$ cat src/rtl/column_stream_packer.sv
// column_stream_packer: buffers K-pixel columns in a FIFO and serializes them into LANES-pixel
// ready/valid beats, keeping column, drop and pixel-checksum statistics.
module column_stream_packer #(
   parameter int K           = 3,
   parameter int PIXEL_WIDTH = 8,
   parameter int LANES       = 1,
   parameter int FIFO_DEPTH  = 16,
   parameter int CNT_WIDTH   = 32
) (
   input  logic                         clk,
   input  logic                         rst,
   input  logic                         in_valid,
   input  logic [K*PIXEL_WIDTH-1:0]     in_data,
   input  logic                         in_last,
   output logic                         out_valid,
   input  logic                         out_ready,
   output logic [LANES*PIXEL_WIDTH-1:0] out_data,
   output logic                         out_col_end,
   output logic                         out_frame_end,
   output logic                         overflow,
   output logic [CNT_WIDTH-1:0]         col_count,
   output logic [CNT_WIDTH-1:0]         drop_count,
   output logic [CNT_WIDTH-1:0]         checksum
);
   localparam int BEATS = K / LANES;
   localparam int BW    = BEATS > 1 ? $clog2(BEATS) : 1;
   localparam int AW    = $clog2(FIFO_DEPTH);
   localparam int LW    = LANES * PIXEL_WIDTH;

   typedef enum logic {EMPTY, SEND} state_t;

   state_t                    state_q, state_d;
   logic [AW:0]               wr_q, rd_q;
   logic [K*PIXEL_WIDTH:0]    mem_q [FIFO_DEPTH];
   logic [BEATS-1:0][LW-1:0]  stage_q, stage_d;
   logic                      last_q, last_d;
   logic [BW-1:0]             beat_q, beat_d;
   logic [CNT_WIDTH-1:0]      col_q, drop_q, sum_q, pix_sum;
   logic                      ovf_q, empty, full, last_beat, hs, pop, push;

   // pointers carry a wrap bit so full and empty are distinguishable at equal addresses
   assign empty     = wr_q == rd_q;
   assign full      = (wr_q[AW] != rd_q[AW]) && (wr_q[AW-1:0] == rd_q[AW-1:0]);
   assign last_beat = beat_q == BW'(BEATS - 1);
   assign hs        = (state_q == SEND) && out_ready;
   assign pop       = !empty && ((state_q == EMPTY) || (hs && last_beat));
   assign push      = in_valid && (!full || pop);

   always_comb begin
      pix_sum = '0;
      for (int i = 0; i < K; i++) pix_sum += CNT_WIDTH'(in_data[i*PIXEL_WIDTH +: PIXEL_WIDTH]);
   end

   always_comb begin
      state_d = state_q;
      beat_d  = beat_q;
      stage_d = stage_q;
      last_d  = last_q;
      if (pop) begin
         state_d           = SEND;
         beat_d            = '0;
         {last_d, stage_d} = mem_q[rd_q[AW-1:0]];
      end else if (hs) begin
         state_d = last_beat ? EMPTY : SEND;
         beat_d  = last_beat ? beat_q : beat_q + 1'b1;
      end
   end

   always_ff @(posedge clk or posedge rst) begin
      if (rst) begin
         state_q <= EMPTY;
         wr_q    <= '0;
         rd_q    <= '0;
         stage_q <= '0;
         last_q  <= 1'b0;
         beat_q  <= '0;
         col_q   <= '0;
         drop_q  <= '0;
         sum_q   <= '0;
         ovf_q   <= 1'b0;
      end else begin
         state_q <= state_d;
         stage_q <= stage_d;
         last_q  <= last_d;
         beat_q  <= beat_d;
         if (pop) rd_q <= rd_q + 1'b1;
         if (push) begin
            wr_q  <= wr_q + 1'b1;
            col_q <= col_q + 1'b1;
            sum_q <= sum_q + pix_sum;
         end else if (in_valid) begin
            drop_q <= drop_q + 1'b1;
            ovf_q  <= 1'b1;
         end
      end
   end

   always_ff @(posedge clk) if (push) mem_q[wr_q[AW-1:0]] <= {in_last, in_data};

   assign out_valid     = state_q == SEND;
   assign out_data      = stage_q[beat_q];
   assign out_col_end   = out_valid && last_beat;
   assign out_frame_end = out_col_end && last_q;
   assign overflow      = ovf_q;
   assign col_count     = col_q;
   assign drop_count    = drop_q;
   assign checksum      = sum_q;
endmodule

$ cat config.mk
export PLATFORM = ihp-sg13g2
export DESIGN_NAME = column_stream_packer
export DESIGN_NICKNAME = d
export VERILOG_FILES = /design/src/rtl/column_stream_packer.sv
export SDC_FILE = /design/constraint.sdc
export NUM_CORES = 1
export LEC_CHECK = 0
export BUFFER_PORTS_ARGS = -buffer_cell sg13g2_buf_1
export CAP_MARGIN = 20
export CORE_MARGIN = 24
export CORE_UTILIZATION = 30
export CTS_CLUSTER_DIAMETER = 60
export DETAILED_ROUTE_END_ITERATION = 6
export SYNTH_ARGS = -nofsm -noshare
export SYNTH_HDL_FRONTEND = slang
export SYNTH_SLANG_ARGS = --single-unit
$ cat constraint.sdc
create_clock -name clk -period 3.1 [get_ports clk]
set_input_delay 0.465 -clock clk [delete_from_list [all_inputs] [get_ports clk]]
set_output_delay 0.465 -clock clk [all_outputs]
set_load 0.02 [all_outputs]
# [Word-level counts from Yosys, hierarchy flattened]
# Memories as Yosys holds them, arrays and structs flattened. A register that Yosys moved wholly into a read port is not among the register bits.
# Index checks and enable logic that the tools add are counted.
[word_totals] regBits=110 out_inout_bits=108 elab_cells=49 mem_bits_rw=400 input_bits=29 memories=1
[op_classes] muxes=10 order_cmp=1 eq_ne=5 n_addsub=8 bitwise_logic=2 reduce_logical=14
[mem_list] name="mem_q" depth=16 width=25 read_ports=1 rd_clocked_by_memory_dff=1 write_ports=1 line_no="34" text="logic [K*PIXEL_WIDTH:0] mem_q [FIFO_DEPTH];"
[ops] operator="$add A32 B1 Y32 const B" n=2
[ops] operator="$add A32 B10 Y32" n=1
[ops] operator="$bmux W8 S2" n=1
[ops] operator="$add A5 B1 Y5 const B" n=2
[ops] operator="$add A9 B8 Y10" n=1
[ops] operator="$add A8 B8 Y9" n=1
[ops] operator="$mux W8" n=1
[ops] operator="$logic_and A1 B1 Y1" n=7
[ops] operator="$mux W2" n=3
[ops] operator="$eq A5 B5 Y1" n=1
[ops] operator="$mux W1" n=5
[ops] operator="$eq A4 B4 Y1" n=1
[ops] operator="$reduce_and A2 Y1" n=2
[ops] operator="$lt A2 B3 Y1 const B" n=1
[ops] operator="$add A2 B1 Y2 const B" n=1
[ops] operator="$eq A2 B2 Y1 const B" n=1
[ops] operator="$logic_not A1 Y1" n=2
[ops] operator="$logic_or A1 B1 Y1" n=2
[ops] operator="$ne A2 B1 Y1 const B" n=1
[ops] operator="$not A1 Y1" n=2
[ops] operator="$reduce_bool A2 Y1" n=1
[ops] operator="$ne A1 B1 Y1" n=1

# [Logic depth before layout (Yosys ltp)]
# Gate-level depths: netlist (run 1).
[logic_depth] word_depth=8 depth_mapped=18 depth_no_buf=11

# [Least setup slack after synthesis (run 1)]
# Ideal clock, no wire load.
[synth_timing] path_kind="input to register" start="in out_ready" end="reg drop_q[27] (netlist: drop_count[27])" setup_time_ps=125 setup_slack_ps=357 stages=17 t_required_ps=2975 path_buffers=6 arrival_time_ps=2618 cell_sequence="nand3b_1 > buf_2 > nand4_1 > nor4_2 > and4_1 > buf_4 > and4_1 > buf_8 > and4_1 > buf_8 > and4_1 > buf_4 > nand4_1 > nor2_2 > buf_8 > nand4_1 > xnor2_1"
[synth_between] elab_chain_cells=8
[synth_rtl] element="from (decl)" line_no="16" text="input logic out_ready,"
[synth_rtl] element="$logic_and A1 B1 Y1" line_no="45" text="assign hs = (state_q == SEND) && out_ready;"
[synth_rtl] element="$logic_and A1 B1 Y1" line_no="46" text="assign pop = !empty && ((state_q == EMPTY) || (hs && last_beat));"
[synth_rtl] element="$logic_or A1 B1 Y1" line_no="46"
[synth_rtl] element="$logic_and A1 B1 Y1" line_no="46"
[synth_rtl] element="$logic_or A1 B1 Y1" line_no="47" text="assign push = in_valid && (!full || pop);"
[synth_rtl] element="$logic_and A1 B1 Y1" line_no="47"
[synth_rtl] element="$not A1 Y1 (no line)"
[synth_rtl] element="$reduce_and A2 Y1 (no line)"
[synth_rtl] element="to (signal assigned)" line_no="92" text="drop_q <= drop_q + 1'b1;"
[synth_rtl] element="to (decl)" line_no="38" text="logic [CNT_WIDTH-1:0] col_q, drop_q, sum_q, pix_sum;"
# No other way between the ends.
# A chain may end at the register's enable or synchronous reset.

# [Worst setup path after layout (run 1)]
[layout_timing] start="reg wr_q[4]" end="reg drop_q[27] (netlist: drop_count[27])"
[layout_between] elab_chain_cells=7 word_cells_on_any_way=10 classes_between="eq/ne: 2; bitwise: 1; reduce/logical: 7"
[layout_rtl] element="from (decl)" line_no="33" text="logic [AW:0] wr_q, rd_q;"
[layout_rtl] element="from (signal assigned)" line_no="88" text="wr_q <= wr_q + 1'b1;"
[layout_rtl] element="$eq A5 B5 Y1 / $ne A1 B1 Y1 (equally long branches)" line_no="42, 43"
[layout_rtl] element="$logic_not A1 Y1 / $logic_and A1 B1 Y1 (equally long branches)" line_no="46, 43"
[layout_rtl] element="$logic_and A1 B1 Y1 / $logic_not A1 Y1 (equally long branches)" line_no="46, 47"
[layout_rtl] element="$logic_or A1 B1 Y1 (*)" line_no="47"
[layout_rtl] element="$logic_and A1 B1 Y1 (*)" line_no="47"
[layout_rtl] element="$not A1 Y1 (no line) (*)"
[layout_rtl] element="$reduce_and A2 Y1 (no line) (*)"
# Mark *: on every way between the ends. The rest lies on a longest branch, timed or not.

==> run metrics, run 1 <==
drt wl/cell 35.8 um; failing checks fanout limit; H-tree depth 4; drt first pass iters 4; DRC Markers 0; Worst Tran Pin Value 0.671 ns; Pleak 6410 nW; cts repair resizes 0; Internal Power 0.0222 W; most frequent CP cell and4_1; Final nets 2,485; RSZ-0062 raised after global routing no; Critical Path RT 3.32 ns; die height 439 um; Hold Crit Class reg -> reg; # rows 102; DR iter-0 viols 644; worst-path fanout max 7; CP Launch Type flip-flop; Core ar. 151,000 um2; critical path data arrival time 2.97 ns; Mean Syn Cell Area 25.3 um2; initial antenna violation count 1; pins over their fanout limit 1; PwrDens 520 nW/um2; Slew headroom 73.2%; commonest cells in the netlist dfrbpq_1, mux2_1, buf_1; top-count cell post-synth dfrbpq_1; Die Wd 439 um; Switching Fraction 21.7%; power share of the sequential group 50.6%; CTS tree done; FILL cells 8,998; DR WL Metal3 39,900 um; Worst R2R Start wr_q[4]$_DFFE_PP0P_; fin crit period 2.75 ns; area of the die 193,000 um2; Worst path slowest cell and4_1; first-pass GRT wire length 132,000 um; largest net degree at the start of global routing 17; Finished Layout Cells 2,483; PortBufs 136; Worst Path Buf+Inv 1; Clock Pin Slew Worst Setup and Hold Paths 0.02 ns; area of the mapped netlist 45,800 um2; gr ovfl total 0; Ys Warns 1; Hold Path Stages 1; Crit path max-delay family simple AND/OR/NAND/NOR gates; max layer used Metal5; count of different cell masters after synthesis 32; hold_ws 0.275 ns; slowest stage delay, CP 0.25 ns; hold buffers post-CTS 0; area of the multi-input gates 17,900 um2; Post-Route Setup TNS 0 ns; worst-skew pair later-pin latency 0.35 ns; tap cells 0; Yosys top cell by area dfrbpq_1; Fin. Hold Viols 0; hold_sp checksum[31]$_DFFE_PP0P_; outcome finished, violations left; CTS root buf buf_16; CTS buffer count 90; crit path launch wr_q[4]$_DFFE_PP0P_; largest cells by area after synthesis dfrbpq_1, mux2_1, mux4_1; critical-path cell list xor2_1 > nand4_1 > nor4_2 > and4_1 > and4_1 > and4_1 > and4_1 > nand4_1 > nor2_2 > buf_2 > nand4_1 > xnor2_1; critical path class reg -> reg; # clock sinks 535; IO Pins 137; Antenna Diode Count 0; Mapped Cells 1,815; skew final 0.0259 ns; final setup vio count 0; Peak VDD IR 0.00647 V; Seq/Total Area, Yosys 57.2%; critical path depth in cells 12; P_sw 0.00616 W; via-per-instance ratio 6.12; overall routing resource usage 5.96%; prevailing post-synth register cell dfrbpq_1; clock power share 24.7%; top-area cell type share of the netlist area 57.2%; Setup crit end kind flip-flop; gpl congestion 0.503; ratio of final minimum period to clock period 88.6%; MaxCap Viol Count 0; Metal2 wire length 47,700 um; FF/Latch Area 26,200 um2; combinational power share 24.6%; number of global-route vias before repair 16,700; Longest Clk Path Bufs 3; layout cell share with drive strength beyond 1 5.56%; Via Count 15,200; Post-Route WL 88,900 um; area grow syn2layout 19.0%; Starting Density 30.4%; Routed Metal4 length 1220 um; synthesis-stage register bit count 535; Routed Antenna Nets 0; Post-CTS Setup Inserts 0; Slew Limit Fails 0; r2r worst-path depth 12; Max Freq 0.364 GHz; DP Cell Count 2,364; Post-DP HPWL 68,500 um
[registers in the layout (all words and copies together) (netlist names)]
register and cells:
stage_q 24, wr_q 5, overflow 1, out_valid 1, rd_q 5, last_q 1, beat_q 2, checksum 32
col_count 32, drop_count 32, mem_q 400
[routing by layer]
| layer | GRT usage [%] | up-vias |
|---|---|---|
| Metal1 | - | 7958 |
| Metal2 | 14.4 | 7077 |
| Metal3 | 9.75 | 147 |
| Metal4 | 0.149 | 2 |
| Metal5 | 0 | - |
[final timing paths]
kind                                               to  slack, ns
setup reg to reg           drop_count[27]$_DFFE_PP0P_       0.35
max in group asynchronous     stage_q[10]$_DFFE_PP0P_       1.79
setup / recovery           drop_count[27]$_DFFE_PP0P_       0.35
hold / removal               checksum[31]$_DFFE_PP0P_       0.27
min in group asynchronous  drop_count[31]$_DFFE_PP0P_       0.44
hold reg to reg              checksum[31]$_DFFE_PP0P_       0.27
[cells by family after synthesis]
group	Yosys count	share of synthesized area, %
multiplexers	551	27.3
flip-flops	535	57.2
AO/OA/AOI/OAI	81	1.73
buffers and inverters	224	3.67
XOR/XNOR	138	4.37
AND/OR/NAND/NOR	285	5.78
other	1	0.0158
[area by class of cell]
class	instances	area share (%)
Clock buffer	103	8.49
Inverter	22	0.220
Multi-Input combinational cell	1055	32.9
Timing Repair Buffer	352	4.81
Sequential cell	535	48.1
Clock inverter	16	0.183
Tie cell	400	5.33
[cell usage in the layout (no fill, tap or decap), drive strengths merged]
master,n
nor2b,15
nand2,66
nor4,11
or2,11
mux2,426
mux4,125
dfrbpq,535
nor2,39
xnor2,99
o21ai,33
buf,455
nand2b,7
nand4,18
or3,6
a221oi,2
nor3,21
xor2,39
a21oi,31
a22oi,5
a21o,10
and3,12
and2,15
and4,14
tiehi,400
nand3b,12
inv,38
nand3,38
[through the flow]
step | util (%) | area [um2] | worst slack (ns) | total power, W
floorplan | - | 48700 | 0.121 | 0.0196
global placement | 33.0 | 49800 | 0.154 | 0.0212
detailed placement | 33.0 | 49800 | 0.146 | 0.0214
CTS | 36.2 | 54500 | 0.399 | 0.0285
global route | 36.2 | 54500 | 0.167 | 0.0294
finish | 36.2 | 54500 | 0.353 | 0.0283
[power groups by stage]
stage | logic, W | registers [W] | clock network, W
global placement | 0.00692 | 0.0143 | 0
CTS | 0.00707 | 0.0144 | 0.00708
global route | 0.00753 | 0.0146 | 0.00733
detailed placement | 0.00700 | 0.0144 | 0
finish | 0.00697 | 0.0144 | 0.00701
floorplan | 0.00551 | 0.0140 | 0
Power figures use the tool's default switching activity.
==> inputs of run 2 (changes only) <==
--- a/constraint.sdc
+++ b/constraint.sdc
@@ -3,2 +3,2 @@
 set_output_delay 0.465 -clock clk [all_outputs]
-set_load 0.02 [all_outputs]
+set_load 0.1 [all_outputs]
==> run metrics, run 2 (same netlist as run 1, synthesis figures left out) <==
outcome finished, violations left; failing checks fanout limit; MaxCap Viol Count 0 (unchanged); Slew Limit Fails 0 (unchanged); DRC Markers 0 (unchanged); worst-path fanout max 7 (unchanged); Finished Layout Cells 2,478 (-0.20%); Post-CTS Setup Inserts 0 (unchanged); DP Worst Slack 0.151 ns (+0.00513 ns); final setup vio count 0 (unchanged); PwrDens 530 nW/um2 (+1.9%); final std cell area, no fill 54,400 um2 (-0.26%); area of the die 193,000 um2 (unchanged); Via Count 15,300 (+0.49%); drt wl/cell 35.9 um (+0.23%); Slew headroom 76.6% (+3.4 points); CTS buffer count 88 (-2.2%); Power, Total 0.0288 W (+1.6%); area grow syn2layout 18.6%; layout cell share with drive strength beyond 1 5.45% (-0.11 points); worst setup margin 0.411 ns (+0.0582 ns); drt first pass iters 5 (+1); Peak VDD IR 0.0317 V (+390%); Critical Path RT 3.32 ns (about the same); CTS tree done; P_sw 0.00676 W (+9.7%); max FFs per register 400 (unchanged); RSZ-0062 raised after global routing no; gpl congestion 0.502 (-0.24%); Hold Crit Class reg -> reg; overall routing resource usage 5.96% (about the same); critical path class reg -> reg; first-pass GRT wire length 132,000 um (about the same); FF/Latch Area 26,200 um2 (unchanged); Final nets 2,484 (-0.040%); RR Endpoint drop_count[27]$_DFFE_PP0P_; PortBufs 136 (unchanged); flop-to-flop setup slack 0.41 ns (+0.06 ns); area of the multi-input gates 17,900 um2 (unchanged); Longest Clk Path Bufs 3 (unchanged); FILL cells 9,025 (+0.30%); combinational power share 26.4% (+1.8 points); CP Launch Type flip-flop; tap cells 0 (unchanged); Pleak 6400 nW (about the same); IO Pins 137 (unchanged); # clock sinks 535 (unchanged); fin crit period 2.69 ns (-0.0582 ns); via-per-instance ratio 6.16 (+0.70%); DR iter-0 viols 574 (-11%); critical path data arrival time 2.91 ns (-0.06 ns); Clock Pin Slew Worst Setup and Hold Paths 0.02 ns (about the same); DP Cell Count 2,365 (+0.042%); hold buffers post-CTS 0 (unchanged); power share of the sequential group 49.8% (-0.8 points); Starting Density 30.4% (unchanged); largest net degree at the start of global routing 17 (unchanged); commonest non-fill, non-tap cell in the layout dfrbpq_1; CTS root buf buf_16; pins over their fanout limit 1 (unchanged); Worst R2R Start wr_q[4]$_DFFE_PP0P_; Routed Antenna Nets 0 (unchanged); hold worst-path end checksum[31]$_DFFE_PP0P_; Internal Power 0.0220 W (-0.64%); cts repair resizes 0 (unchanged); Antenna Diode Count 0 (unchanged); placed cell areas 49,800 um2 (about the same); gr ovfl total 0 (unchanged); Setup crit end kind flip-flop; initial antenna violation count 1 (unchanged); # rows 102 (unchanged); ratio of final minimum period to clock period 86.8% (-1.9 points); Worst Tran Pin Value 0.587 ns (-0.0842 ns); clock power share 23.8% (-0.9 points); Post-Route Setup TNS 0 ns (unchanged); Post-Route WL 88,900 um (about the same); Switching Fraction 23.5% (+1.7 points); Fin. Hold Viols 0 (unchanged); Post-DP HPWL 68,600 um (+0.13%); Die Wd 439 um (unchanged); die height 439 um (unchanged); Core ar. 151,000 um2 (unchanged); worst-skew pair later-pin latency 0.34 ns (about the same); H-tree depth 4 (unchanged); Hold Path Stages 1 (unchanged); hold_sp checksum[31]$_DFFE_PP0P_; Max Freq 0.372 GHz (+2.2%); number of global-route vias before repair 16,600 (-0.75%); most frequent cells in the layout dfrbpq_1, mux2_1, tiehi; r2r worst-path depth 12 (unchanged); skew final 0.0109 ns (-0.0150 ns)
==> run 2: cell count changes in the layout (fill, tap and decap cells not counted) <==
cell | previous run | this run
buf_16 | 101 | 98
inv_4 | 0 | 1
buf_1 | 326 | 327
inv_1 | 31 | 28
inv_2 | 7 | 6
==> run 2: critical path, stage by stage (launching register included) <==
cell and delay [ns]:
dfrbpq_1 0.19, xor2_1 0.21, nand4_1 0.24, nor4_2 0.20
and4_1 0.25, and4_1 0.23, and4_1 0.23, and4_1 0.22
nand4_1 0.21, nor2_2 0.20, buf_2 0.15, nand4_1 0.13
xnor2_1 0.11
==> run 2: worst max path at each step <==
stage	from	end	slack, ns	cells past startpoint
floorplan	rst	beat_q[0]$_DFFE_PP0P_	0.12	1
global placement	out_ready	drop_count[27]$_DFFE_PP0P_	0.15	13
detailed placement	out_ready	drop_count[27]$_DFFE_PP0P_	0.15	13
CTS	rd_q[4]$_DFFE_PP0P_	drop_count[27]$_DFFE_PP0P_	0.43	12
global route	rd_q[4]$_DFFE_PP0P_	drop_count[27]$_DFFE_PP0P_	0.20	12
finish	wr_q[4]$_DFFE_PP0P_	drop_count[27]$_DFFE_PP0P_	0.41	12
==> run 2: layout make-up <==
| type | count | share of cell area, % |
|---|---|---|
| Clock buffer | 100 | 8.26 |
| Clock inverter | 13 | 0.160 |
| Sequential cell | 535 | 48.2 |
| Timing Repair Buffer | 353 | 4.84 |
| Tie cell | 400 | 5.34 |
| Inverter | 22 | 0.220 |
| Multi-Input combinational cell | 1055 | 33.0 |
==> run 2: layer usage <==
metal	wire length (um)	GRT usage, %
Metal2	47500	14.3
Metal3	40000	9.81
Metal4	1380	0.167
Metal5	14	0
==> run 2: per-stage QoR <==
| step | utilization [%] | hold slack, ns |
|---|---|---|
| global placement | 33.1 | 0.267 |
| CTS | 36.1 | 0.280 |
| global route | 36.1 | 0.291 |
| detailed placement | 33.1 | 0.274 |
| finish | 36.1 | 0.277 |
| floorplan | - | 0.268 |
==> run 2: power by group through the flow <==
| stage | clock, W | combinational, W | sequential, W |
|---|---|---|---|
| floorplan | 0 | 0.00574 | 0.0145 |
| global placement | 0 | 0.00756 | 0.0143 |
| detailed placement | 0 | 0.00762 | 0.0144 |
| CTS | 0.00692 | 0.00770 | 0.0144 |
| global route | 0.00718 | 0.00817 | 0.0146 |
| finish | 0.00685 | 0.00760 | 0.0144 |
==> inputs of run 3 (changes only) <==
Settings changed: ABC_AREA set to 1, SLEW_MARGIN set to 20.
Clock period 3.1 ns to 3 ns, I/O delays scaled along.
==> run metrics, run 3 <==
Hold Path Stages 1 (unchanged); top-area cell type share of the netlist area 57.5% (+0.29 points); Mapped Cells 2,779 (+53%); Post-CTS Setup Inserts 0 (unchanged); Post-Route WL 101,000 um (+14%); Max Freq 0.424 GHz; DR iter-0 viols 1,217 (+110%); most frequent cells in the layout nand2_1, dfrbpq_1, o21ai_1; Yosys top cell by area dfrbpq_1; Crit path max-delay family simple AND/OR/NAND/NOR gates; slowest stage delay, CP 0.22 ns (-0.03 ns); MaxCap Viol Count 0 (unchanged); hold worst-path end drop_count[31]$_DFFE_PP0P_; largest cells by area after synthesis dfrbpq_1, o21ai_1, nand2_1; Post-DP HPWL 77,100 um (+13%); critical-path cell list buf_1 > inv_4 > nand2_1 > nand2_1 > xnor2_1 > nor2_1 > nand3_1 > o21ai_1 > nand2_2 > nand3_1 > nand3_1 > nand2_2 > nand2_2 > nand2_2 > nand3_1 > nand2_2 > nand3_1 > nor3_1 > xnor2_1; area of the mapped netlist 45,600 um2 (-0.51%); commonest non-fill, non-tap cell in the layout nand2_1; Pleak 6240 nW (-2.6%); hold_ws 0.269 ns (-0.00775 ns); area of the die 192,000 um2 (-0.45%); largest net degree at the start of global routing 17 (unchanged); die height 438 um (-0.23%); area of the multi-input gates 16,800 um2 (-6.3%); skew final 0.0178 ns (+0.00689 ns); DRC Markers 0 (unchanged); Die Wd 438 um (-0.23%); Starting Density 30.3% (-0.080 points); initial antenna violation count 0 (-1); # rows 102 (unchanged); Hold Crit Class reg -> reg; final setup vio count 0 (unchanged); IO Pins 137 (unchanged); synthesis-stage register bit count 535 (unchanged); number of global-route vias before repair 21,100 (+27%); hold_sp drop_count[31]$_DFFE_PP0P_; FILL cells 9,473 (+5.0%); Routed Antenna Nets 0 (unchanged); gpl congestion 0.445 (-11%); outcome finished, violations left; PortBufs 136 (unchanged); Slew headroom 77.8% (+1.2 points); worst-skew pair later-pin latency 0.34 ns (about the same); RR Endpoint mem_q[5][19]$_DFFE_PP_; PwrDens 535 nW/um2 (+0.96%); CTS root buf buf_16; drt first pass iters 5 (unchanged); critical path data arrival time 2.56 ns (-0.35 ns); gr ovfl total 0 (unchanged); overall routing resource usage 6.73% (+0.77 points); ratio of final minimum period to clock period 78.6%; hold buffers post-CTS 0 (unchanged); count of different cell masters after synthesis 33 (+3.1%); critical path class in -> reg; Slew Limit Fails 0 (unchanged); Worst Path Buf+Inv 2 (+1); top-count cell post-synth nand2_1; layout cell share with drive strength beyond 1 5.53% (+0.083 points); area grow syn2layout 21.3%; CP Launch Type primary input; Ys Warns 1 (unchanged); CTS buffer count 94 (+6.8%); prevailing post-synth register cell dfrbpq_1; Post-Route Setup TNS 0 ns (unchanged); Worst path slowest cell nor3_1; Antenna Diode Count 0 (unchanged); worst setup margin 0.641 ns (+0.230 ns); Final nets 3,555 (+43%); Longest Clk Path Bufs 3 (unchanged); Clock Pin Slew Worst Setup and Hold Paths 0.02 ns (about the same); Mean Syn Cell Area 16.4 um2 (-35%); Fin. Hold Viols 0 (unchanged); RSZ-0062 raised after global routing no; commonest cells in the netlist nand2_1, dfrbpq_1, o21ai_1; Worst Tran Pin Value 0.557 ns (-0.0295 ns); Via Count 21,000 (+38%); Seq/Total Area, Yosys 57.5% (+0.29 points); worst-path fanout max 4 (-3); max FFs per register 400 (unchanged); drt wl/cell 28.4 um (-21%); r2r worst-path depth 12 (unchanged); # clock sinks 535 (unchanged); Peak VDD IR 0.00956 V (-70%); cts repair resizes 0 (unchanged); Setup crit end kind flip-flop; DP Worst Slack 0.334 ns (+0.184 ns); CTS tree done; fin crit period 2.36 ns; pins over their fanout limit 1 (unchanged); Core ar. 150,000 um2 (-0.25%); tap cells 0 (unchanged); failing checks fanout limit; flop-to-flop setup slack 0.74 ns (+0.33 ns); Worst R2R Start rd_q[0]$_DFFE_PP0P_; via-per-instance ratio 5.89 (-4.3%); first-pass GRT wire length 150,000 um (+14%); H-tree depth 4 (unchanged); Critical Path RT 3.20 ns (-0.12 ns); FF/Latch Area 26,200 um2 (unchanged)
==> run 3: worst max path at each step <==
| stage | startpoint | endpoint | cells after the start |
|---|---|---|---|
| CTS | beat_q[0]$_DFFE_PP0P_ | out_data[5] | 6 |
| detailed placement | in_data[1] | checksum[22]$_DFFE_PP0P_ | 19 |
| floorplan | rst | beat_q[0]$_DFFE_PP0P_ | 1 |
| finish | in_data[8] | checksum[22]$_DFFE_PP0P_ | 19 |
| global route | wr_q[1]$_DFFE_PP0P_ | mem_q[11][15]$_DFFE_PP_ | 11 |
| global placement | in_data[9] | checksum[25]$_DFFE_PP0P_ | 22 |
==> run 3: report_power, final <==
group          switching (W)  internal, W  total, W
logic                0.00496      0.00246   0.00743
clock network        0.00236      0.00509   0.00745
registers            0.00102       0.0137    0.0147
total                0.00835       0.0212    0.0296
==> run 3: kinds of logic after synthesis <==
family | after synthesis | synth area share, %
AOI/OAI and AO/OA | 694 | 14.5
xor gates and xnor gates | 97 | 3.09
buffers and inverters | 367 | 5.63
other | 1 | 0.0159
DFF | 535 | 57.5
and+or+nand+nor | 1085 | 19.3
==> run 3: metrics by stage <==
step	power [W]	utilization [%]	instance area, um2	std cells
detailed placement	0.0221	33.5	50400	3430
finish	0.0296	36.8	55300	3562
global placement	0.0219	33.5	50400	3430
floorplan	0.0198	-	48500	3178
CTS	0.0296	36.8	55300	3562
global route	0.0310	36.8	55300	3562
==> run 3: cell type report <==
type	instances	share of cell area, %
Tie cell	400	5.25
Timing Repair Buffer	480	6.59
Multi-Input combinational cell	1876	30.4
Sequential cell	535	47.4
Clock inverter	23	0.279
Inverter	139	1.49
Clock buffer	109	8.59
==> run 3: per-layer routing <==
layer | GRT usage, % | vias to the layer above | wire, um
Metal3 | 10.6 | 460 | 42500
Metal2 | 16.8 | 9724 | 54700
Metal5 | 0 | - | 13
Metal1 | - | 10800 | -
Metal4 | 0.172 | 3 | 3860
